The PDK used here is ASAP7 with modified .lib files: the timing, capacitance and power values were changed, while the .lef, .gds and wire RC files are unchanged. All results below are for the modified .lib, and differ from what the original PDK gives.

**src/rtl/pipe_stage_buf_if.sv**
```systemverilog
// -----------------------------------------------------------------------------
// pipe_stage_buf_if
//   Valid/ready handshake bundle used between MIPS pipeline stages.
//   The producer drives valid and data. The consumer drives ready.
//   A transfer happens on a rising clock edge when valid && ready.
//
// Signals
//   valid  producer -> consumer  data holds a valid instruction payload
//   ready  consumer -> producer  consumer takes data this cycle
//   data   producer -> consumer  opaque payload (IR, PC8, AO, DR, A3, Res, ...)
//
// Modports
//   master  producer side (drives valid/data, observes ready)
//   slave   consumer side (observes valid/data, drives ready)
// -----------------------------------------------------------------------------
interface pipe_stage_buf_if #(
  parameter int DATA_W = 136
);
  logic              valid;
  logic              ready;
  logic [DATA_W-1:0] data;

  modport master (output valid, output data, input  ready);
  modport slave  (input  valid, input  data, output ready);
endinterface

```
**src/rtl/pipe_stage_buf.sv**
```systemverilog
// -----------------------------------------------------------------------------
// pipe_stage_buf
//   Generic inter-stage pipeline register for the MIPS pipeline
//   (F/D, D/E, E/M and M/W). Features:
//     - valid/ready handshake, so a stalled stage applies back-pressure
//     - synchronous flush, for branch and exception redirects
//     - an optional 2-entry skid buffer, so that in_ready comes straight
//       from a flop
//     - a saturating count of stall cycles
//
// Parameters
//   DATA_W  payload width (default is the M/W bundle: 4x32 + 5 + 2 + 1)
//   SKID    1: two entries, in_ready registered
//           0: one entry, in_ready combinational through out_ready
//   BUBBLE  payload shown while the stage is empty (all zero = nop, A3 = 0)
//   CNT_W   width of stall_cnt
//
// Ports
//   clk        clock; all state changes on the rising edge
//   reset      asynchronous, active-high reset
//   in_if      slave side of the upstream handshake (in_valid/in_ready/in_data)
//   out_if     master side of the downstream handshake (out_valid/out_ready/out_data)
//   flush      synchronous kill of all held entries
//   stall_cnt  number of cycles with out_valid && !out_ready (saturating)
// -----------------------------------------------------------------------------
module pipe_stage_buf #(
  parameter int                DATA_W = 136,
  parameter bit                SKID   = 1'b1,
  parameter logic [DATA_W-1:0] BUBBLE = '0,
  parameter int                CNT_W  = 16
) (
  input  logic                 clk,
  input  logic                 reset,
  pipe_stage_buf_if.slave      in_if,
  pipe_stage_buf_if.master     out_if,
  input  logic                 flush,
  output logic [CNT_W-1:0]     stall_cnt
);

  // State tracks occupancy.
  //   ST_EMPTY  no entries held
  //   ST_FULL1  main register valid
  //   ST_FULL2  main and skid registers valid (only reachable with SKID=1)
  typedef enum logic [1:0] {
    ST_EMPTY = 2'd0,
    ST_FULL1 = 2'd1,
    ST_FULL2 = 2'd2
  } state_e;

  state_e            state_q, state_d;
  logic [DATA_W-1:0] main_q, main_d;   // output register, drives out_data
  logic [DATA_W-1:0] skid_q, skid_d;   // overflow register, holds the younger entry
  logic              in_ready_q;
  logic              in_ready;
  logic              out_valid;
  logic              accept;
  logic              retire;

  assign out_valid = (state_q != ST_EMPTY);

  // With the skid buffer, in_ready is a flop, which breaks the ready path
  // between stages. Without it, a stalled stage can still accept when
  // downstream drains in the same cycle.
  assign in_ready = SKID ? in_ready_q : (!out_valid || out_if.ready);

  assign accept = in_if.valid && in_ready;
  assign retire = out_valid && out_if.ready;

  assign in_if.ready  = in_ready;
  assign out_if.valid = out_valid;
  assign out_if.data  = main_q;

  // Next-state and datapath logic.
  always_comb begin
    // NOTE: every signal assigned here gets a default first. This means
    // "hold" is the implicit case, and no path can infer a latch.
    state_d = state_q;
    main_d  = main_q;
    skid_d  = skid_q;

    unique case (state_q)
      ST_EMPTY: begin
        if (accept) begin
          main_d  = in_if.data;
          state_d = ST_FULL1;
        end
      end
      ST_FULL1: begin
        if (accept && retire) begin
          main_d = in_if.data;
        end else if (accept) begin
          // Downstream is stalled, so the new entry parks behind main.
          skid_d  = in_if.data;
          state_d = ST_FULL2;
        end else if (retire) begin
          main_d  = BUBBLE;
          state_d = ST_EMPTY;
        end
      end
      ST_FULL2: begin
        // in_ready is low here, so only a retire can happen.
        if (retire) begin
          main_d  = skid_q;
          skid_d  = BUBBLE;
          state_d = ST_FULL1;
        end
      end
      default: begin
        main_d  = BUBBLE;
        skid_d  = BUBBLE;
        state_d = ST_EMPTY;
      end
    endcase

    // Flush overrides everything and discards any accept in the same cycle.
    if (flush) begin
      main_d  = BUBBLE;
      skid_d  = BUBBLE;
      state_d = ST_EMPTY;
    end
  end

  // State, payload and registered ready.
  // NOTE: the payload registers are reset along with the control state,
  // because out_data must read BUBBLE as soon as reset is asserted. The
  // downstream stage samples it as a nop.
  always_ff @(posedge clk or posedge reset) begin
    if (reset) begin
      state_q    <= ST_EMPTY;
      main_q     <= BUBBLE;
      skid_q     <= BUBBLE;
      in_ready_q <= 1'b1;
    end else begin
      // NOTE: sequential state uses non-blocking assignments only, so every
      // flop samples values from before the edge.
      state_q    <= state_d;
      main_q     <= main_d;
      skid_q     <= skid_d;
      in_ready_q <= (state_d != ST_FULL2);
    end
  end

  // The stall counter ignores flush and is cleared only by reset.
  always_ff @(posedge clk or posedge reset) begin
    if (reset) begin
      stall_cnt <= '0;
    end else if (out_valid && !out_if.ready && (stall_cnt != {CNT_W{1'b1}})) begin
      stall_cnt <= stall_cnt + CNT_W'(1);
    end
  end

endmodule
```
**src/flat_wrapper.sv**
```systemverilog
// flat-port wrapper written by rule: the top's interface ports become plain ports
module pipe_stage_buf_flat 
#(
  parameter int                DATA_W = 136,
  parameter bit                SKID   = 1'b1,
  parameter logic [DATA_W-1:0] BUBBLE = '0,
  parameter int                CNT_W  = 16
)
  (clk, reset, flush, stall_cnt, in_if_valid, in_if_data, in_if_ready, out_if_valid, out_if_data, out_if_ready);
  pipe_stage_buf_if #(.DATA_W(DATA_W)) in_if_i ();
  pipe_stage_buf_if #(.DATA_W(DATA_W)) out_if_i ();
  input  logic clk;
  input  logic reset;
  input  logic flush;
  output logic [CNT_W-1:0] stall_cnt;
  input wire logic [$bits(in_if_i.valid)-1:0] in_if_valid;
  input wire logic [$bits(in_if_i.data)-1:0] in_if_data;
  output wire logic [$bits(in_if_i.ready)-1:0] in_if_ready;
  output wire logic [$bits(out_if_i.valid)-1:0] out_if_valid;
  output wire logic [$bits(out_if_i.data)-1:0] out_if_data;
  input wire logic [$bits(out_if_i.ready)-1:0] out_if_ready;
  assign in_if_i.valid = in_if_valid;
  assign in_if_i.data = in_if_data;
  assign in_if_ready = in_if_i.ready;
  assign out_if_valid = out_if_i.valid;
  assign out_if_data = out_if_i.data;
  assign out_if_i.ready = out_if_ready;
  pipe_stage_buf #(.DATA_W(DATA_W), .SKID(SKID), .BUBBLE(BUBBLE), .CNT_W(CNT_W)) u_core (.clk(clk), .reset(reset), .in_if(in_if_i), .out_if(out_if_i), .flush(flush), .stall_cnt(stall_cnt));
endmodule
```
**config.mk**
```make
export PLATFORM = asap7
export DESIGN_NAME = pipe_stage_buf_flat
export DESIGN_NICKNAME = d
export VERILOG_FILES = /design/src/rtl/pipe_stage_buf_if.sv /design/src/rtl/pipe_stage_buf.sv /design/src/flat_wrapper.sv
export SDC_FILE = /design/constraint.sdc
export NUM_CORES = 1
export LEC_CHECK = 0
export BC_NLDM_LIB_FILES = /design/modified/asap7sc7p5t_AO_RVT_FF_nldm_211120.lib /design/modified/asap7sc7p5t_INVBUF_RVT_FF_nldm_220122.lib /design/modified/asap7sc7p5t_OA_RVT_FF_nldm_211120.lib /design/modified/asap7sc7p5t_SIMPLE_RVT_FF_nldm_211120.lib /design/modified/asap7sc7p5t_SEQ_RVT_FF_nldm_220123.lib
export BUFFER_PORTS_ARGS = -buffer_cell BUFx2_ASAP7_75t_R
export CORE_ASPECT_RATIO = 1.4
export CORE_MARGIN = 1
export CORE_UTILIZATION = 57
export CORNER = BC
export DETAILED_ROUTE_END_ITERATION = 16
export PLACE_DENSITY_LB_ADDON = 0.15
export SETUP_SLACK_MARGIN = 50.0
export SLEW_MARGIN = 25
export SYNTH_ARGS = -nofsm -noshare
export SYNTH_HDL_FRONTEND = slang
export SYNTH_SLANG_ARGS = --single-unit
```
**constraint.sdc**
```tcl
# times in ps, capacitances in fF
create_clock -name clk -period 960 [get_ports clk]
set_input_delay 48 -clock clk [delete_from_list [all_inputs] [get_ports clk]]
set_output_delay 48 -clock clk [all_outputs]
set_load 1 [all_outputs]
```
**asap7_excerpts/config.mk**
```make
# Excerpt of asap7/config.mk
# The design's config.mk overrides what is set with ?=.
export DONT_USE_CELLS          = *x1p*_ASAP7* *xp*_ASAP7*
export DONT_USE_CELLS          += SDF* ICG*
export IO_PLACER_H             ?= M4
export IO_PLACER_V             ?= M5
export MIN_ROUTING_LAYER       ?= M2
export MIN_CLK_ROUTING_LAYER   ?= M4
export MAX_ROUTING_LAYER       ?= M7
```
**asap7_excerpts/tech.lef**
```lef
# Excerpt of asap7/lef/asap7_tech_1x_201209.lef
LAYER M2
  TYPE ROUTING ;
  DIRECTION HORIZONTAL ;
  WIDTH 0.018 ;
  PITCH 0.045 0.036 ;
END M2
LAYER M3
  TYPE ROUTING ;
  DIRECTION VERTICAL ;
  PITCH 0.036 ;
  WIDTH 0.018 ;
END M3
LAYER M4
  TYPE ROUTING ;
  DIRECTION HORIZONTAL ;
  PITCH 0.048 ;
  WIDTH 0.024 ;
END M4
LAYER M5
  TYPE ROUTING ;
  DIRECTION VERTICAL ;
  PITCH 0.048 ;
  WIDTH 0.024 ;
END M5
LAYER M6
  TYPE ROUTING ;
  DIRECTION HORIZONTAL ;
  PITCH 0.064 ;
  WIDTH 0.032 ;
END M6
LAYER M7
  TYPE ROUTING ;
  DIRECTION VERTICAL ;
  PITCH 0.064 ;
  WIDTH 0.032 ;
  TYPE ROUTING ;
  DIRECTION VERTICAL ;
END M7
# Excerpt of asap7/lef/asap7sc7p5t_28_R_1x_220121a.lef
SITE asap7sc7p5t
  CLASS CORE ;
  SIZE 0.054 BY 0.270 ;
END asap7sc7p5t
```
**asap7_excerpts/setRC.tcl**
```tcl
# Excerpt of asap7/setRC.tcl
# Resistance in kohm and capacitance in fF, per um of wire. Final timing uses extracted values instead.
set_layer_rc -layer M2 -resistance 4.62311E-02 -capacitance 1.84542E-01
set_layer_rc -layer M3 -resistance 3.63251E-02 -capacitance 1.53955E-01
set_layer_rc -layer M4 -resistance 2.03083E-02 -capacitance 1.89434E-01
set_layer_rc -layer M5 -resistance 1.93005E-02 -capacitance 1.71593E-01
set_layer_rc -layer M6 -resistance 1.18619E-02 -capacitance 1.76146E-01
set_layer_rc -layer M7 -resistance 1.25311E-02 -capacitance 1.47030E-01
set_wire_rc -signal -resistance 3.23151E-02 -capacitance 1.73323E-01
set_wire_rc -clock -resistance 5.13971E-02 -capacitance 1.44549E-01
```
**asap7_excerpts/modified/cells.lib**
```liberty
/* modified .lib: these are not the original PDK's values */
/* An excerpt, not the whole library; the values are the modified ones that the flow read. It holds,
   for a selection of cell families, the type with the most total area after synthesis of run 1. It
   also covers part of the worst setup path after synthesis of run 1. Some of that path's arcs have
   their delay table, with only the index points near the path's slews and loads. Further tables are
   examples, with their first few index points only. All files have the units and conditions of the
   first. Other cells, attributes and tables are omitted. */
/* /design/modified/asap7sc7p5t_AO_RVT_FF_nldm_211120.lib (modified) */
library (asap7sc7p5t_AO_RVT_FF_nldm_211120) {
  delay_model : table_lookup;
  capacitive_load_unit (1,ff);
  leakage_power_unit : "1pW";
  time_unit : "1ps";
  voltage_unit : "1V";
  nom_voltage : 0.77;
  lu_table_template (delay_template_7x7_x1) {
    variable_1 : input_net_transition;
    variable_2 : total_output_net_capacitance;
  }
  power_lut_template (power_template_7x7_x1) {
    variable_1 : input_transition_time;
    variable_2 : total_output_net_capacitance;
  }
  cell (AOI22x1_ASAP7_75t_R) {
    area : 0.1458;
    leakage_power () {
      value : 173.011;
    }
    pin (Y) {
      direction : output;
      function : "(!A1 * !B1) + (!A1 * !B2) + (!A2 * !B1) + (!A2 * !B2)";
      timing () {
        related_pin : "A1";
        timing_sense : negative_unate;
        timing_type : combinational;
        cell_rise (delay_template_7x7_x1) {
          index_1 ("5, 10, 20");
          index_2 ("0.72, 1.44, 2.88");
          values ( \
            "8.48939, 10.2918, 13.7748", \
            "9.94203, 11.7357, 15.2744", \
            "12.5781, 14.6701, 18.1973" \
          );
        }
      }
      internal_power () {
        related_pin : "B2";
        when : "(!A1 * !A2 * B1)";
        rise_power (power_template_7x7_x1) {
          index_1 ("5, 10, 20");
          index_2 ("0.72, 1.44");
          values ( \
            "1.05475, 1.06815", \
            "1.03359, 1.04737", \
            "1.01989, 1.02685" \
          );
        }
      }
    }
    pin (A1) {
      direction : input;
      capacitance : 1.01907;
    }
    pin (A2) {
      direction : input;
      capacitance : 1.13472;
    }
    pin (B1) {
      direction : input;
      capacitance : 0.937711;
    }
    pin (B2) {
      direction : input;
      capacitance : 1.06128;
    }
  }
}
/* /design/modified/asap7sc7p5t_INVBUF_RVT_FF_nldm_220122.lib (modified) */
library (asap7sc7p5t_INVBUF_RVT_FF_nldm_211120) {
  lu_table_template (delay_template_7x7_x1) {
    variable_1 : input_net_transition;
    variable_2 : total_output_net_capacitance;
  }
  cell (BUFx2_ASAP7_75t_R) {
    area : 0.0729;
    leakage_power () {
      value : 173.087;
    }
    pin (Y) {
      direction : output;
      function : "A";
    }
    pin (A) {
      direction : input;
      capacitance : 0.403929;
    }
  }
  cell (BUFx3_ASAP7_75t_R) {
    area : 0.08748;
    pin (Y) {
      direction : output;
      function : "A";
      timing () {
        related_pin : "A";
        timing_sense : positive_unate;
        timing_type : combinational;
        cell_rise (delay_template_7x7_x1) {
          index_1 ("10, 20");
          index_2 ("2.88, 5.76");
          values ( \
            "12.4132, 14.8381", \
            "14.6958, 17.1313" \
          );
        }
      }
    }
    pin (A) {
      direction : input;
      capacitance : 0.485459;
    }
  }
  cell (INVx1_ASAP7_75t_R) {
    area : 0.04374;
    leakage_power () {
      value : 60.6661;
    }
    pin (Y) {
      direction : output;
      function : "!A";
      timing () {
        related_pin : "A";
        timing_sense : negative_unate;
        timing_type : combinational;
        cell_rise (delay_template_7x7_x1) {
          index_1 ("5, 10, 20");
          index_2 ("0.72, 1.44");
          values ( \
            "7.61913, 10.5162", \
            "9.78734, 12.9832", \
            "12.8558, 17.1008" \
          );
        }
      }
    }
    pin (A) {
      direction : input;
      capacitance : 0.546973;
    }
  }
}
/* /design/modified/asap7sc7p5t_OA_RVT_FF_nldm_211120.lib (modified) */
library (asap7sc7p5t_OA_RVT_FF_nldm_211120) {
  lu_table_template (delay_template_7x7_x1) {
    variable_1 : input_net_transition;
    variable_2 : total_output_net_capacitance;
  }
  power_lut_template (power_template_7x7_x1) {
    variable_1 : input_transition_time;
    variable_2 : total_output_net_capacitance;
  }
  cell (OAI21x1_ASAP7_75t_R) {
    area : 0.11664;
    pin (Y) {
      direction : output;
      function : "(!A1 * !A2) + (!B)";
      timing () {
        related_pin : "A1";
        timing_sense : negative_unate;
        timing_type : combinational;
        cell_rise (delay_template_7x7_x1) {
          index_1 ("10, 20, 40");
          index_2 ("0.72, 1.44");
          values ( \
            "9.03822, 10.9052", \
            "11.5255, 13.8348", \
            "14.9076, 17.9114" \
          );
        }
      }
    }
    pin (A1) {
      direction : input;
      capacitance : 0.929407;
    }
    pin (A2) {
      direction : input;
      capacitance : 0.80919;
    }
    pin (B) {
      direction : input;
      capacitance : 1.03417;
    }
  }
  cell (OAI22x1_ASAP7_75t_R) {
    area : 0.1458;
    leakage_power () {
      value : 342.222;
    }
    pin (Y) {
      direction : output;
      function : "(!A1 * !A2) + (!B1 * !B2)";
      internal_power () {
        related_pin : "B2";
        when : "(!A1 * A2 * !B1)";
        rise_power (power_template_7x7_x1) {
          index_1 ("5, 10, 20");
          index_2 ("0.72, 1.44");
          values ( \
            "0.993061, 0.995697", \
            "0.976044, 0.976858", \
            "0.972973, 0.974947" \
          );
        }
      }
    }
    pin (A1) {
      direction : input;
      capacitance : 0.89823;
    }
    pin (A2) {
      direction : input;
      capacitance : 1.00139;
    }
    pin (B1) {
      direction : input;
      capacitance : 0.828292;
    }
    pin (B2) {
      direction : input;
      capacitance : 0.936945;
    }
  }
}
/* /design/modified/asap7sc7p5t_SIMPLE_RVT_FF_nldm_211120.lib (modified) */
library (asap7sc7p5t_SIMPLE_RVT_FF_nldm_250407) {
  lu_table_template (delay_template_7x7) {
    variable_1 : input_net_transition;
    variable_2 : total_output_net_capacitance;
  }
  cell (AND2x2_ASAP7_75t_R) {
    area : 0.08748;
    cell_leakage_power : 200.143;
    leakage_power () {
      value : 200.143;
    }
    pin (Y) {
      direction : output;
      function : "(A * B)";
      timing () {
        related_pin : "A";
        timing_sense : positive_unate;
        timing_type : combinational;
        cell_rise (delay_template_7x7) {
          index_1 ("5, 10, 20");
          index_2 ("1.44, 2.88");
          values ( \
            "16.5656, 19.4021", \
            "17.6713, 20.5051", \
            "19.6446, 22.4934" \
          );
        }
      }
    }
    pin (A) {
      direction : input;
      capacitance : 0.559872;
    }
    pin (B) {
      direction : input;
      capacitance : 0.571241;
    }
  }
  cell (NAND2x1_ASAP7_75t_R) {
    area : 0.08748;
    cell_leakage_power : 183.287;
    leakage_power () {
      value : 183.287;
    }
    pin (Y) {
      direction : output;
      function : "(!A) + (!B)";
      timing () {
        related_pin : "A";
        timing_sense : negative_unate;
        timing_type : combinational;
        cell_rise (delay_template_7x7) {
          index_1 ("5, 10");
          index_2 ("0.72, 1.44");
          values ( \
            "11.0896, 13.9528", \
            "13.4334, 16.3137" \
          );
        }
      }
    }
    pin (A) {
      direction : input;
      capacitance : 1.06819;
    }
    pin (B) {
      direction : input;
      capacitance : 1.06974;
    }
  }
  cell (NOR2x1_ASAP7_75t_R) {
    area : 0.08748;
    cell_leakage_power : 109.178;
    leakage_power () {
      value : 109.178;
    }
    pin (Y) {
      direction : output;
      function : "(!A * !B)";
      timing () {
        related_pin : "A";
        timing_sense : negative_unate;
        timing_type : combinational;
        cell_rise (delay_template_7x7) {
          index_1 ("5, 10, 20");
          index_2 ("0.72, 1.44, 2.88");
          values ( \
            "6.0407, 7.72253, 11.012", \
            "7.12574, 8.86125, 12.1671", \
            "8.52362, 10.5928, 14.2662" \
          );
        }
      }
    }
    pin (A) {
      direction : input;
      capacitance : 0.81708;
    }
    pin (B) {
      direction : input;
      capacitance : 0.828143;
    }
  }
  cell (OR3x1_ASAP7_75t_R) {
    area : 0.08748;
    cell_leakage_power : 133.236;
    leakage_power () {
      value : 133.236;
    }
    pin (Y) {
      direction : output;
      function : "(A) + (B) + (C)";
    }
    pin (A) {
      direction : input;
      capacitance : 0.490271;
    }
    pin (B) {
      direction : input;
      capacitance : 0.45989;
    }
    pin (C) {
      direction : input;
      capacitance : 0.484701;
    }
  }
  cell (OR5x1_ASAP7_75t_R) {
    area : 0.11664;
    pin (Y) {
      direction : output;
      function : "(A) + (B) + (C) + (D) + (E)";
      timing () {
        related_pin : "C";
        timing_sense : positive_unate;
        timing_type : combinational;
        cell_fall (delay_template_7x7) {
          index_1 ("20, 40");
          index_2 ("1.44, 2.88");
          values ( \
            "40.997, 46.9187", \
            "44.816, 50.7801" \
          );
        }
      }
    }
    pin (A) {
      direction : input;
      capacitance : 0.425505;
    }
    pin (B) {
      direction : input;
      capacitance : 0.391858;
    }
    pin (C) {
      direction : input;
      capacitance : 0.390355;
    }
    pin (D) {
      direction : input;
      capacitance : 0.39066;
    }
    pin (E) {
      direction : input;
      capacitance : 0.421237;
    }
  }
  cell (TIEHIx1_ASAP7_75t_R) {
    area : 0.04374;
    cell_leakage_power : 1.84212;
    leakage_power () {
      value : 1.84212;
    }
    pin (H) {
      direction : output;
      function : "1";
    }
  }
  cell (XNOR2x2_ASAP7_75t_R) {
    area : 0.16038;
    cell_leakage_power : 285.575;
    leakage_power () {
      value : 285.575;
    }
    pin (Y) {
      direction : output;
      function : "(A * B) + (!A * !B)";
      timing () {
        related_pin : "B";
        timing_sense : non_unate;
        timing_type : combinational;
        cell_rise (delay_template_7x7) {
          index_1 ("10, 20");
          index_2 ("1.44, 2.88");
          values ( \
            "26.75, 29.5373", \
            "29.9902, 32.7758" \
          );
        }
      }
    }
    pin (A) {
      direction : input;
      capacitance : 0.735923;
    }
    pin (B) {
      direction : input;
      capacitance : 0.689751;
    }
  }
}
/* /design/modified/asap7sc7p5t_SEQ_RVT_FF_nldm_220123.lib (modified) */
library (asap7sc7p5t_SEQ_RVT_FF_nldm_220123) {
  lu_table_template (delay_template_7x7) {
    variable_1 : input_net_transition;
    variable_2 : total_output_net_capacitance;
  }
  power_lut_template (passive_power_template_7x1) {
    variable_1 : input_transition_time;
  }
  cell (DFFASRHQNx1_ASAP7_75t_R) {
    area : 0.37908;
    leakage_power () {
      value : 533.879;
    }
    pin (QN) {
      direction : output;
      function : "IQN";
      timing () {
        related_pin : "CLK";
        timing_sense : non_unate;
        timing_type : rising_edge;
        cell_fall (delay_template_7x7) {
          index_1 ("5, 10");
          index_2 ("1.44, 2.88, 5.76");
          values ( \
            "53.3817, 61.7187, 74.4347", \
            "55.4108, 63.7487, 76.4609" \
          );
        }
      }
    }
    pin (CLK) {
      direction : input;
      capacitance : 0.347175;
      internal_power () {
        when : "(!D * !RESETN * !SETN * !QN)";
        rise_power (passive_power_template_7x1) {
          index_1 ("5, 10, 20");
          values ( \
            "0.498405, 0.491193, 0.484208" \
          );
        }
      }
    }
    pin (D) {
      direction : input;
      capacitance : 0.430166;
    }
    pin (RESETN) {
      direction : input;
      capacitance : 0.554007;
    }
    pin (SETN) {
      direction : input;
      capacitance : 0.803477;
    }
    ff (IQN,IQNN) {
      clear : "!SETN";
      clocked_on : "CLK";
      next_state : "!D";
      preset : "!RESETN";
    }
  }
}
```
Results with the modified .lib:
; ---- Yosys cells after proc, flatten, opt, wreduce, memory -nomap -nowiden
; Index checks and enable logic that the tools add are counted.
[classes]
add_sub_neg = 1
eq_ne = 11
muxes = 17
n_reduce_logical = 10
[op_table]
columns = cell, n
row1 = 2-to-1 mux 136 bit, 8
row2 = case mux 136 bit (3 select lines), 2
row3 = "adder 16 x 1 -> 16 bit, second input constant", 1
row4 = "!= test 16 bit, second input constant", 1
row5 = 2-to-1 mux 2 bit, 6
row6 = "!= test 3 x 2 -> 1 bit, second input constant", 3
row7 = AND reduction 4 bit, 2
row8 = case mux 2 bit (3 select lines), 1
row9 = logical AND 1 bit, 5
row10 = "!= test 2 bit, second input constant", 2
row11 = "!= test 4 x 2 -> 1 bit, second input constant", 1
row12 = "!= test 4 bit, second input constant", 1
row13 = "!= test 3 bit, second input constant", 1
row14 = "== test 2 x 1 -> 1 bit, second input constant", 1
row15 = "== test 2 bit, second input constant", 1
row16 = zero test 2 bit, 1
row17 = nonzero test 2 bit, 1
row18 = zero test 1 bit, 1
[word_totals]
ff_bits = 291
input_bits = 141
out_inout_bits = 154
elab_cells = 44

; ---- Depth between registers and ports, before layout
; Gate-level depths: netlist of run 1.
[logic_depth]
ltp_word = 8
depth_mapped = 8
mapped_depth_nobuf = 5

; ---- Least setup slack after synthesis of run 1
; Ideal clock, no wire load.
[synth_path]
path_kind = register to register
from = reg u_core.stall_cnt[4]
to = reg u_core.stall_cnt[6]
setup_time_ps = 19.5
arrival_ps = 217.3
t_required_ps = 940.5
slack_ps = 723.2
path_stages_with_launch = 7
path_buffers = 1
synth_period_minus_slack_ps = 236.8
path_cell_list = DFFASRHQNx1 -> OR5x1 -> OR5x1 -> OAI21x1 -> BUFx3 -> OR3x1 -> XNOR2x2
[synth_via]
elab_chain_len = 2
word_cells_on_any_way = 3
classes_between = 1 x add/sub / 1 x eq/ne / 1 x reduce/logical
[synth_lines]
columns = element, line
row1 = "start, declared", pipe_stage_buf.sv:37  ; output logic [CNT_W-1:0] stall_cnt
row2 = "start signal, assigned", pipe_stage_buf.sv:148  ; stall_cnt <= stall_cnt + CNT_W'(1);
row3 = branches (longest 2 deep; another with adder 16 x 1 -> 16 bit), n/a
; Parallel ways; which one is timed is not known.
; A chain may end at the register's enable or synchronous reset.

; ---- Final worst setup path of run 1
[layout_path]
from = reg u_core.state_q[1]
to = reg u_core.main_q[45] (netlist: u_core.out_if.data[45])
[layout_via]
elab_chain_len = 6
word_cells_on_any_way = 14
classes_between = 6 x eq/ne / 3 x mux / 5 x reduce/logical
[layout_lines]
columns = element, line
row1 = "start, declared", pipe_stage_buf.sv:50  ; state_e state_q, state_d;
row2 = "start signal, assigned", pipe_stage_buf.sv:136  ; state_q <= state_d;
row3 = nonzero test 2 bit, pipe_stage_buf.sv:59  ; assign out_valid = (state_q != ST_EMPTY);
row4 = logical AND 1 bit, pipe_stage_buf.sv:67  ; assign retire = out_valid && out_if.ready;
row5 = logical AND 1 bit, pipe_stage_buf.sv:89  ; if (accept && retire) begin
row6 = 2-to-1 mux 136 bit, pipe_stage_buf.sv:89
row7 = case mux 136 bit (3 select lines), pipe_stage_buf.sv:81  ; unique case (state_q)
row8 = 2-to-1 mux 136 bit, pipe_stage_buf.sv:116  ; if (flush) begin
row9 = "end signal, assigned", pipe_stage_buf.sv:137  ; main_q <= main_d;
row10 = "end, declared", pipe_stage_buf.sv:51  ; logic [DATA_W-1:0] main_q, main_d;
; Parallel ways exist; a longest one is shown, timed or not.

; ---- The excerpt's cells in the synthesized netlist of run 1
[synth_cells_by_type]
columns = cell, n, total_area_um2
row1 = DFFASRHQNx1, 291, 110.312
row2 = AOI22x1, 136, 19.829
row3 = OAI22x1, 136, 19.829
row4 = INVx1, 432, 18.896
row5 = OAI21x1, 144, 16.796
row6 = OR3x1, 149, 13.035
row7 = BUFx2, 104, 7.582
row8 = XNOR2x2, 7, 1.123
row9 = AND2x2, 8, 0.700
row10 = BUFx3, 5, 0.437
row11 = NAND2x1, 3, 0.262
row12 = OR5x1, 2, 0.233
row13 = NOR2x1, 2, 0.175
row14 = TIEHIx1, 1, 0.044
row15 = other types (12), 21, 2.493
row16 = total, 1441, 211.745

; ---- Slew, load and delay along the worst setup path after synthesis of run 1
; Ideal clock, no wire load.
[synth_path_start]
path_kind = register to register
launch_clock_arrival_ps = 0.0
[synth_arcs]
columns = cell, arc, edges, input_transition_ps, fanout, load_cap_fF, cell_delay_ps, t_out_ps
row1 = DFFASRHQNx1, CLK->QN, rise->fall, 0.0, 3, 2.00, 54.6, 54.6
row2 = OR5x1, E->Y, fall->fall, 29.2, 5, 2.72, 49.0, 103.6
row3 = OR5x1, C->Y, fall->fall, 25.3, 3, 1.86, 43.8, 147.4
row4 = OAI21x1, A1->Y, fall->rise, 20.4, 2, 0.96, 12.4, 159.8
row5 = BUFx3, A->Y, rise->rise, 14.8, 10, 5.28, 15.5, 175.3
row6 = OR3x1, C->Y, rise->rise, 11.6, 2, 1.26, 16.5, 191.8
row7 = XNOR2x2, B->Y, rise->rise, 12.0, 1, 0.43, 25.4, 217.3
[synth_capture]
arrival_ps = 217.3
t_required_ps = 940.5
slack_ps = 723.2

Results with the modified .lib:
==> flow_metrics.py, run 1 <==
metrics = {
    "outcome": {
        "status": "completed",
    },
    "power_and_ir_drop": {
        "p_total_mw": 1.124,
        "p_per_area_nw_per_um2": 4458,
        "p_leak_nw": 226.5,
        "ir_drop_v": 0.003005,
    },
    "die": {
        "die_width_um": 18.29,
        "dieHeight_um": 24.81,
        "start_util_pct": 57.44,
        "num_io_pins": 295,
        "fp.dieArea_sq_um": 453.7,
        "core_area_sq_um": 368.6,
        "rows": 84,
    },
    "global_route": {
        "grt_overflow": 0,
        "grt_use_total_pct": 12.12,
        "grt_max_degree": 164,
        "grt_pass1_vias": 13970,
        "grt_pass1_wl_um": 7333,
    },
    "worst_hold_path": {
        "hp-class": "in2reg",
        "whs_path_depth": 3,
        "hp-start": "in_if_data[131]",
        "whs_endpoint": "u_core.out_if.data[131]",
    },
    "synthesis": {
        "synth_top_cell_by_area": "DFFASRHQNx1",
        "syn_avg_cell_area_sq_um": 0.1469,
        "synth-main-ff-cell": "DFFASRHQNx1",
        "ys_ff_latch": 291,
        "synthArstFlopShare_pct": 100.0,
        "yosysSeqAreaShare_pct": 52.10,
        "synth_common_cells": "432 x INVx1, 291 x DFFASRHQNx1, 149 x OR3x1",
        "ys_top_cells_by_area": "DFFASRHQNx1 52%, AOI22x1 9.4%, OAI22x1 9.4%",
        "syn_inst": 1441,
        "synth_top_cell_area_share_pct": 52.10,
        "yosys_warnings": 1,
        "synth.distinct_cells": 26,
        "syn_area_sq_um": 211.7,
        "yosysMostFrequentCell": "INVx1",
    },
    "place": {
        "io_buffers": 294,
        "dp_cells": 2095,
        "gp_congestion": 0.5486,
        "dp_hpwl_um": 3010,
    },
    "clocking": {
        "cts_tree": "done",
        "path_clk_slew_ps": 12,
        "cts.path.max_buffers": 3,
        "numClockSinks": 291,
        "hold_buffers": 0,
        "cts-resized-gates": 0,
        "clk_latency_ps": 51,
        "root_buffer": "BUFx8",
        "htreeDepth": 1,
        "cts_buffers": 17,
        "cts_setup_buffers": 0,
    },
    "timing": {
        "holdWs_ps": 3.313,
        "finalSetupTns_ps": 0,
        "final.min_clock_period_ps": 383.2,
        "rsz0062_at_grt": "no",
        "fmax_mhz": 2609,
        "worst_pin_slew_ps": 288.5,
        "final.setup_skew_ps": 5.685,
        "max_slew_margin_pct": 9.853,
        "hold_viol": 0,
        "finalCritPeriodShare_pct": 39.92,
        "drv_slew": 0,
        "setup_viol": 0,
    },
    "setup_path": {
        "reg2reg_slack_ps": 577,
        "worstPathBufferInverterCount": 3,
        "ff2ff_path_depth": 6,
        "cp-end-kind": "register",
        "path_cells": "INVx1, AOI211x1, OR3x4, BUFx16f, BUFx3, OAI22x1",
        "slowest_delay_ps": 76,
        "cp-start-kind": "register",
        "r2r_end": "u_core.out_if.data[45]",
        "cp_num_cells": 6,
        "timing.rr.start": "u_core.state_q[1]",
        "worstPathMaxFanout": 50,
        "arrival_ps": 409,
        "worstSetupPathType": "reg2reg",
        "worst_ep_required_time_ps": 986,
        "critPathSlowestCell": "DFFASRHQNx1",
        "critPathTopFamily": "buffers and inverters",
    },
    "final_layout": {
        "drive_above_1_share_pct": 18.61,
        "fill_cells": 1941,
        "fin_cells": 2129,
        "antennaDiodeCount": 0,
        "final_nets": 2092,
        "area_growth_pct": 19.01,
    },
    "route": {
        "drtIter0Drc": 366,
        "routedWlPerCell_um": 2.174,
        "vias": 15000,
        "ant_nets": 0,
        "wirelength_um": 4628,
        "dr.pass1.iters": 4,
        "vias_per_cell": 7.045,
        "route.detailed.drc": 0,
    },
    "flow_run": {
        "drv_cap": 0,
    },
}
==> cell usage in the layout (no fill, tap or decap), drive strengths merged <==
master / instances
AND2: 8
AND3: 1
AND4: 1
AO21: 2
AO22: 1
AOI211: 1
AOI22: 136
BUF: 336
DFFASRHQN: 291
INV: 436
NAND2: 3
NOR2: 2
OA21: 4
OA211: 1
OA31: 1
OAI21: 144
OAI22: 136
OR2: 1
OR3: 149
OR4: 4
OR5: 2
TIEHI: 291
XNOR2: 10
==> metrics by stage <==
stage	utilization [%]	setup WS (ps)	instance area, sq um
after global routing	68.36	584.3	252.0
after CTS	67.92	568.8	250.4
after floorplan	-	98.79	224.4
final	68.36	576.8	252.0
after global placement	66.20	578.3	244.0
after detailed placement	66.20	574.1	244.0
==> kinds of logic after synthesis <==
kind of cell / Yosys count / synth area share, %
AO/OA/AOI/OAI: 426 / 27.24
XOR/XNOR: 10 / 0.7781
buffers and inverters: 542 / 12.74
flip-flops: 291 / 52.10
other: 1 / 0.02066
AND/OR/NAND/NOR: 171 / 7.127
==> tightest hold or removal path: cells and delay by family <==
kind                   cells  cell delay (ps)
AO/OA/AOI/OAI              2               12
buffers and inverters      1               10
==> state kept, by name, indices dropped and copies added, names as in the netlist <==
signal and count:
u_core.out_if.data 136, u_core.stall_cnt 16, u_core.in_if.ready 1, u_core.skid_q 136, u_core.state_q 2
==> worst max-delay path by stage <==
stage / start / end / slack, ps
floorplan: reset / u_core.in_if.ready / 99
global placement: u_core.state_q[1] / u_core.out_if.data[124] / 578
detailed placement: u_core.state_q[1] / u_core.out_if.data[119] / 574
CTS: u_core.state_q[1] / u_core.out_if.data[45] / 569
global route: u_core.state_q[1] / u_core.out_if.data[127] / 584
finish: u_core.state_q[1] / u_core.out_if.data[45] / 577
==> report_power, final <==
group / internal, mW / switching, mW
Clock: 0.214 / 0.120
Combinational: 0.139 / 0.115
Sequential: 0.509 / 0.0263
Total: 0.862 / 0.262
==> final cells by class <==
type | count | area, sq um | area share, %
Sequential cell | 291 | 110.3 | 43.77
Tie cell | 291 | 12.73 | 5.051
Inverter | 433 | 18.98 | 7.533
Clock buffer | 26 | 6.182 | 2.453
Multi-Input combinational cell | 607 | 74.53 | 29.58
Tap cell | 168 | 4.899 | 1.944
Clock inverter | 3 | 0.1895 | 0.07521
Timing Repair Buffer | 310 | 24.17 | 9.593
==> routing by layer <==
metal	GRT usage (%)	vias up	share of wire (%)	routed length [um]
M1	-	5379	-	-
M2	28.05	8378	34	1575
M3	25.33	1075	50	2335
M4	3.309	165	12	561
M5	2.738	2	3.3	155
M6	0	0	0	0
M7	0	-	0	0
(Power assumes the default switching activity.)
==> run 2, diff against run 1 <==
--- a/config.mk
+++ b/config.mk
@@ -9,7 +9,7 @@
 export BUFFER_PORTS_ARGS = -buffer_cell BUFx2_ASAP7_75t_R
 export CORE_ASPECT_RATIO = 1.4
 export CORE_MARGIN = 1
-export CORE_UTILIZATION = 57
+export CORE_UTILIZATION = 52
 export CORNER = BC
 export DETAILED_ROUTE_END_ITERATION = 16
 export PLACE_DENSITY_LB_ADDON = 0.15
==> constraint.sdc (replaced) <==
# times in ps, capacitances in fF
create_clock -name clk -period 310 [get_ports clk]
set_input_delay 15.5 -clock clk [delete_from_list [all_inputs] [get_ports clk]]
set_output_delay 15.5 -clock clk [all_outputs]
set_load 1 [all_outputs]
Results with the modified .lib:
==> run 2 against run 1 <==
Combinational power rose to 3.9 times the previous value. Sequential cell count did not move. Die area up 8.7%. Hold slack got worse by 2.9 ps. Fmax grew 53%. Clock power rose to 3.2 times the previous value. Register-to-register slack got worse by 520 ps. Cell count increased by 27%. Critical endpoint is now u_core.out_if.data[61]. Sequential power rose to 3.1 times the previous value.
==> flow_metrics.py, run 2 (synthesized netlist as in run 1, its figures left out) <==
metrics = {
    "timing": {
        "finalSetupTns_ps": 0,
        "hold_viol": 0,
        "worst_pin_slew_ps": 141.8,
        "max_slew_margin_pct": 55.70,
        "finalCritPeriodShare_pct": 81.02,
        "final.setup_skew_ps": 4.037,
        "fmax_mhz": 3982,
        "rsz0062_at_grt": "no",
        "drv_slew": 0,
        "setup_viol": 0,
        "final.min_clock_period_ps": 251.2,
        "holdWs_ps": 0.4007,
    },
    "die": {
        "core_area_sq_um": 404.2,
        "rows": 88,
        "dieHeight_um": 25.88,
        "die_width_um": 19.05,
        "start_util_pct": 52.39,
        "num_io_pins": 295,
        "fp.dieArea_sq_um": 493.0,
    },
    "global_route": {
        "grt_pass1_wl_um": 8055,
        "grt_use_total_pct": 12.24,
        "grt_max_degree": 78,
        "grt_pass1_vias": 16260,
        "grt_overflow": 0,
    },
    "worst_hold_path": {
        "whs_endpoint": "u_core.out_if.data[22]",
        "hp-start": "in_if_data[22]",
        "hp-class": "in2reg",
        "whs_path_depth": 6,
    },
    "setup_path": {
        "cp-start-kind": "register",
        "reg2reg_slack_ps": 59,
        "path_cells": "INVx2, NAND2x1, AOI211x1, OR3x4, BUFx6f, OAI22x1, BUFx2",
        "arrival_ps": 282,
        "worstPathBufferInverterCount": 3,
        "r2r_end": "u_core.out_if.data[61]",
        "slowest_delay_ps": 58,
        "worstSetupPathType": "reg2reg",
        "worst_ep_required_time_ps": 341,
        "ff2ff_path_depth": 7,
        "cp_num_cells": 7,
        "timing.rr.start": "u_core.in_if.ready",
        "critPathSlowestCell": "DFFASRHQNx1",
        "cp-end-kind": "register",
        "worstPathMaxFanout": 19,
        "critPathTopFamily": "simple AND/OR/NAND/NOR gates",
    },
    "clocking": {
        "cts_tree": "done",
        "numClockSinks": 291,
        "htreeDepth": 1,
        "root_buffer": "BUFx8",
        "path_clk_slew_ps": 10,
        "clk_latency_ps": 50,
        "cts.path.max_buffers": 3,
        "cts_buffers": 18,
    },
    "power_and_ir_drop": {
        "p_total_mw": 3.721,
        "pwr-share-comb_pct": 26.7,
        "p_per_area_nw_per_um2": 12660,
        "p_int_mw": 2.850,
        "p_leak_nw": 283.3,
        "p_seq_share_pct": 44.6,
        "ir_drop_v": 0.005948,
        "p_sw_share_pct": 23.41,
        "clockPowerShare_pct": 28.7,
        "p_switching_mw": 0.8712,
    },
    "final_layout": {
        "most-common-layout-cells": "801 x BUFx2, 431 x INVx1, 291 x DFFASRHQNx1, 291 x TIEHIx1, 147 x OR3x1",
        "multi_input_area_sq_um": 74.66,
        "final_nets": 2652,
        "utilization_pct": 72.75,
        "regArea_sq_um": 110.3,
        "area_growth_pct": 38.86,
        "fill_cells": 2005,
        "antennaDiodeCount": 0,
        "fin_area_sq_um": 294.0,
        "final_common_cell": "BUFx2",
        "drive_above_1_share_pct": 36.72,
    },
    "place": {
        "post_dp_cell_area_sq_um": 248.6,
        "dp_hpwl_um": 3386,
        "gp_congestion": 0.5637,
        "io_buffers": 294,
    },
    "route": {
        "ant_nets": 0,
        "vias_per_cell": 6.446,
        "wirelength_um": 5164,
        "vias": 17390,
        "drtIter0Drc": 350,
        "route.detailed.drc": 0,
        "dr.pass1.iters": 4,
        "routedWlPerCell_um": 1.914,
    },
    "flow_run": {
        "drv_cap": 0,
    },
    "outcome": {
        "status": "completed",
    },
}
-- run 2: cell types whose count changed in the layout (fill, tap and decap cells not counted), moves of 2 or more --
cell     before  now
BUFx8         8    5
BUFx3         8   50
INVx3         2    4
BUFx16f      19   16
BUFx2       298  801
BUFx6f        3   20
-- run 2: what timing repair did --
| action | in CTS | in global routing |
|---|---|---|
| endpoints found under the hold margin | 348 | 133 |
| hold buffers | 436 | 68 |
| setup buffers | 0 | 21 |
| resized for setup | 0 | 1 |
| setup endpoints to repair | 0 | 194 |
-- run 2: worst register-to-register path, stage delays in order, from the launching register on --
cell         delay [ps]
DFFASRHQNx1          58
INVx2                18
NAND2x1              23
AOI211x1             25
OR3x4                54
BUFx6f               21
OAI22x1              21
BUFx2                13
-- run 2: how the worst max path moves through the flow --
stage / start / slack [ps] / end
2_1_floorplan: u_core.stall_cnt[4] / 73 / u_core.stall_cnt[6]
3_3_place_gp: u_core.state_q[1] / 60 / u_core.skid_q[87]
3_5_place_dp: u_core.stall_cnt[1] / 54 / u_core.stall_cnt[6]
4_1_cts: u_core.state_q[1] / 50 / u_core.out_if.data[54]
5_1_grt: u_core.in_if.ready / 52 / u_core.out_if.data[61]
6_report: u_core.in_if.ready / 59 / u_core.out_if.data[61]
-- run 2: power groups by stage --
stage	clock, mW	sequential (mW)	combinational [mW]
finish	1.07	1.66	0.993
global route	1.11	1.66	1.04
CTS	1.07	1.66	0.943
detailed placement	0	1.68	0.775
global placement	0	1.68	0.771
floorplan	0	1.67	0.560
-- run 2: area by class of cell --
type	count	share of cell area, %
clock buffer	24	2.117
clock inverter	7	0.1587
inverter	433	6.471
multi-input combinational	608	25.39
sequential	291	37.52
tap	176	1.746
tie	291	4.329
timing repair buffer	868	22.27
-- run 2: routing by layer --
metal  track usage, %  vias up  wire length, um
M7                  0        -                0
M6                  0        0                0
M5              2.423        0              140
M4              3.060      159              620
M3              26.46     1233             2675
M2              27.80     9495             1727
M1                  -     6503                -
-- run 2: through the flow --
step | instances | setup WS, ps
after global routing | 2698 | 51.82
after detailed placement | 2141 | 53.98
final | 2698 | 58.84
after global placement | 2141 | 60.16
after CTS | 2608 | 50.40
after floorplan | 1731 | 73.25
==> run 3, diff against run 2 <==
--- a/config.mk
+++ b/config.mk
@@ -9,7 +9,7 @@
 export BUFFER_PORTS_ARGS = -buffer_cell BUFx2_ASAP7_75t_R
 export CORE_ASPECT_RATIO = 1.4
 export CORE_MARGIN = 1
-export CORE_UTILIZATION = 52
+export CORE_UTILIZATION = 57
 export CORNER = BC
 export DETAILED_ROUTE_END_ITERATION = 16
 export PLACE_DENSITY_LB_ADDON = 0.15
==> constraint.sdc (replaced) <==
# times in ps, capacitances in fF
create_clock -name clk -period 240 [get_ports clk]
set_input_delay 12 -clock clk [delete_from_list [all_inputs] [get_ports clk]]
set_output_delay 12 -clock clk [all_outputs]
set_load 1 [all_outputs]
Results with the modified .lib:
==> run 3 against run 2 <==
Combinational power up 66%. Hold slack worse by 0.15 ps. Design area up 10%. Via count up 16%. Worst setup slack worse by 50 ps. Power up 37%. Largest power group unchanged.
==> flow_metrics.py, run 3 (synthesized netlist as in run 1, its figures left out) <==
metrics = {
    "global_route": {
        "grt_overflow": 0,
        "grt_pass1_vias": 17820,
        "grt_use_total_pct": 16.37,
        "grt_max_degree": 56,
        "grt_pass1_wl_um": 9689,
    },
    "setup_path": {
        "cp-end-kind": "register",
        "worstPathBufferInverterCount": 1,
        "r2r_end": "u_core.stall_cnt[11]",
        "path_cells": "OR5x1, BUFx3, OR3x1, OR2x2, OR3x1, XNOR2x2",
        "ff2ff_path_depth": 6,
        "critPathSlowestCell": "DFFASRHQNx1",
        "cp_num_cells": 6,
        "arrival_ps": 265,
        "worstPathMaxFanout": 6,
        "worst_ep_required_time_ps": 274,
        "critPathTopFamily": "simple AND/OR/NAND/NOR gates",
        "cp_common_cell": "OR3x1",
        "reg2reg_slack_ps": 9,
        "timing.rr.start": "u_core.stall_cnt[3]",
        "cp-start-kind": "register",
        "crit_start": "u_core.stall_cnt[3]",
        "worstSetupPathType": "reg2reg",
        "endpoint": "u_core.stall_cnt[11]",
        "slowest_delay_ps": 54,
    },
    "final_layout": {
        "multi_input_area_sq_um": 74.97,
        "fill_cells": 1124,
        "regArea_sq_um": 110.3,
        "utilization_pct": 87.73,
        "antennaDiodeCount": 0,
        "fin_cells": 2850,
        "fin_area_sq_um": 323.4,
        "final_common_cell": "BUFx2",
        "drive_above_1_share_pct": 40.57,
        "final_nets": 2815,
        "area_growth_pct": 52.74,
        "most-common-layout-cells": "840 x BUFx2, 430 x INVx1, 291 x DFFASRHQNx1, 291 x TIEHIx1, 147 x OR3x1",
    },
    "clocking": {
        "htreeDepth": 1,
        "path_clk_slew_ps": 12,
        "cts_tree": "done",
        "cts.path.max_buffers": 3,
        "root_buffer": "BUFx8",
        "cts_buffers": 17,
        "clk_latency_ps": 50,
        "numClockSinks": 291,
    },
    "timing": {
        "fmax_mhz": 4322,
        "fin_ws_ps": 8.639,
        "max_slew_margin_pct": 63.76,
        "drv_slew": 0,
        "rsz0062_at_grt": "yes",
        "final.min_clock_period_ps": 231.4,
        "setup_viol": 0,
        "finalSetupTns_ps": 0,
        "finalCritPeriodShare_pct": 96.40,
        "hold_viol": 0,
        "worst_pin_slew_ps": 116.0,
        "final.setup_skew_ps": 4.117,
    },
    "die": {
        "num_io_pins": 295,
        "dieHeight_um": 24.81,
        "rows": 84,
        "start_util_pct": 57.44,
        "fp.dieArea_sq_um": 453.7,
        "core_area_sq_um": 368.6,
        "die_width_um": 18.29,
    },
    "place": {
        "gp_congestion": 0.5489,
        "dp_slack_ps": 1.930,
        "dp_cells": 2144,
        "post_dp_cell_area_sq_um": 249.9,
        "dp_hpwl_um": 3346,
        "io_buffers": 294,
    },
    "power_and_ir_drop": {
        "p_leak_nw": 359.7,
        "ir_drop_v": 0.01189,
        "p_per_area_nw_per_um2": 15790,
    },
    "route": {
        "ant_nets": 0,
        "drtIter0Drc": 436,
        "dr.pass1.iters": 4,
        "wirelength_um": 7087,
        "vias": 20240,
        "vias_per_cell": 7.102,
        "route.detailed.drc": 0,
        "routedWlPerCell_um": 2.487,
    },
    "worst_hold_path": {
        "hp-class": "in2reg",
    },
    "flow_run": {
        "drv_cap": 0,
    },
    "outcome": {
        "status": "completed",
    },
}
[run 3: cell types whose count changed in the layout (fill, tap and decap cells not counted), moves of 2 or more]
cell / before / now
AND2x2: 7 / 4
AND2x4: 0 / 5
BUFx10: 0 / 4
BUFx12f: 0 / 72
BUFx16f: 16 / 18
BUFx2: 801 / 840
BUFx4: 0 / 4
BUFx4f: 0 / 4
BUFx6f: 20 / 57
INVx3: 4 / 1
[run 3: what timing repair did]
action,CTS,global route
cloned,48,15
pin swaps,145,85
setup buffers,47,27
endpoints found under the setup margin,289,291
endpoints found under the hold margin,349,51
gates resized for setup,207,61
hold buffers,454,88
[run 3: how the worst min path moves through the flow]
stage                    start                      end  slack (ps)  cells after the start
4_1_cts         in_if_data[60]   u_core.out_if.data[60]         -13                      5
3_3_place_gp   in_if_data[127]  u_core.out_if.data[127]          21                      3
5_1_grt         in_if_data[34]   u_core.out_if.data[34]        -0.6                      6
6_report        in_if_data[22]   u_core.out_if.data[22]         0.2                      6
2_1_floorplan    in_if_data[0]    u_core.out_if.data[0]           9                      2
3_5_place_dp   in_if_data[120]  u_core.out_if.data[120]          21                      3
[run 3: power by group]
part	leakage, nW	internal [mW]	switching [mW]
clock	11.6	0.813	0.500
sequential	85.0	2.04	0.103
combinational	263	1.03	0.626
[run 3: per-stage QoR]
stage	hold slack, ps	total power, mW
5_1_grt	-0.5654	5.188
2_1_floorplan	9.384	2.919
6_report	0.2476	5.105
3_5_place_dp	21.45	3.204
4_1_cts	-13.16	4.905
3_3_place_gp	21.24	3.193
[run 3: layer usage]
| layer | routed length, um | global-route usage [%] | share of wire, % |
|---|---|---|---|
| M4 | 1109 | 3.461 | 16 |
| M3 | 3792 | 36.72 | 54 |
| M2 | 1943 | 36.19 | 27 |
| M6 | 0 | 0 | 0 |
| M5 | 238 | 3.248 | 3.4 |
| M7 | 2 | 0 | 0.028 |
[run 3: worst min-delay path, delay by kind of cell]
kind                   cells  cell delay [ps]
buffers and inverters      4               40
AOI/OAI and AO/OA          2               14
[run 3: final cells by class]
class / count / share of cell area [%]
well taps: 168 / 1.515
multi-input cells: 609 / 23.18
flip-flops and latches: 291 / 34.11
repair buffers: 1031 / 29.50
clock inverters: 4 / 0.07664
inverters: 433 / 5.888
clock buffers: 23 / 1.794
tie cells: 291 / 3.936
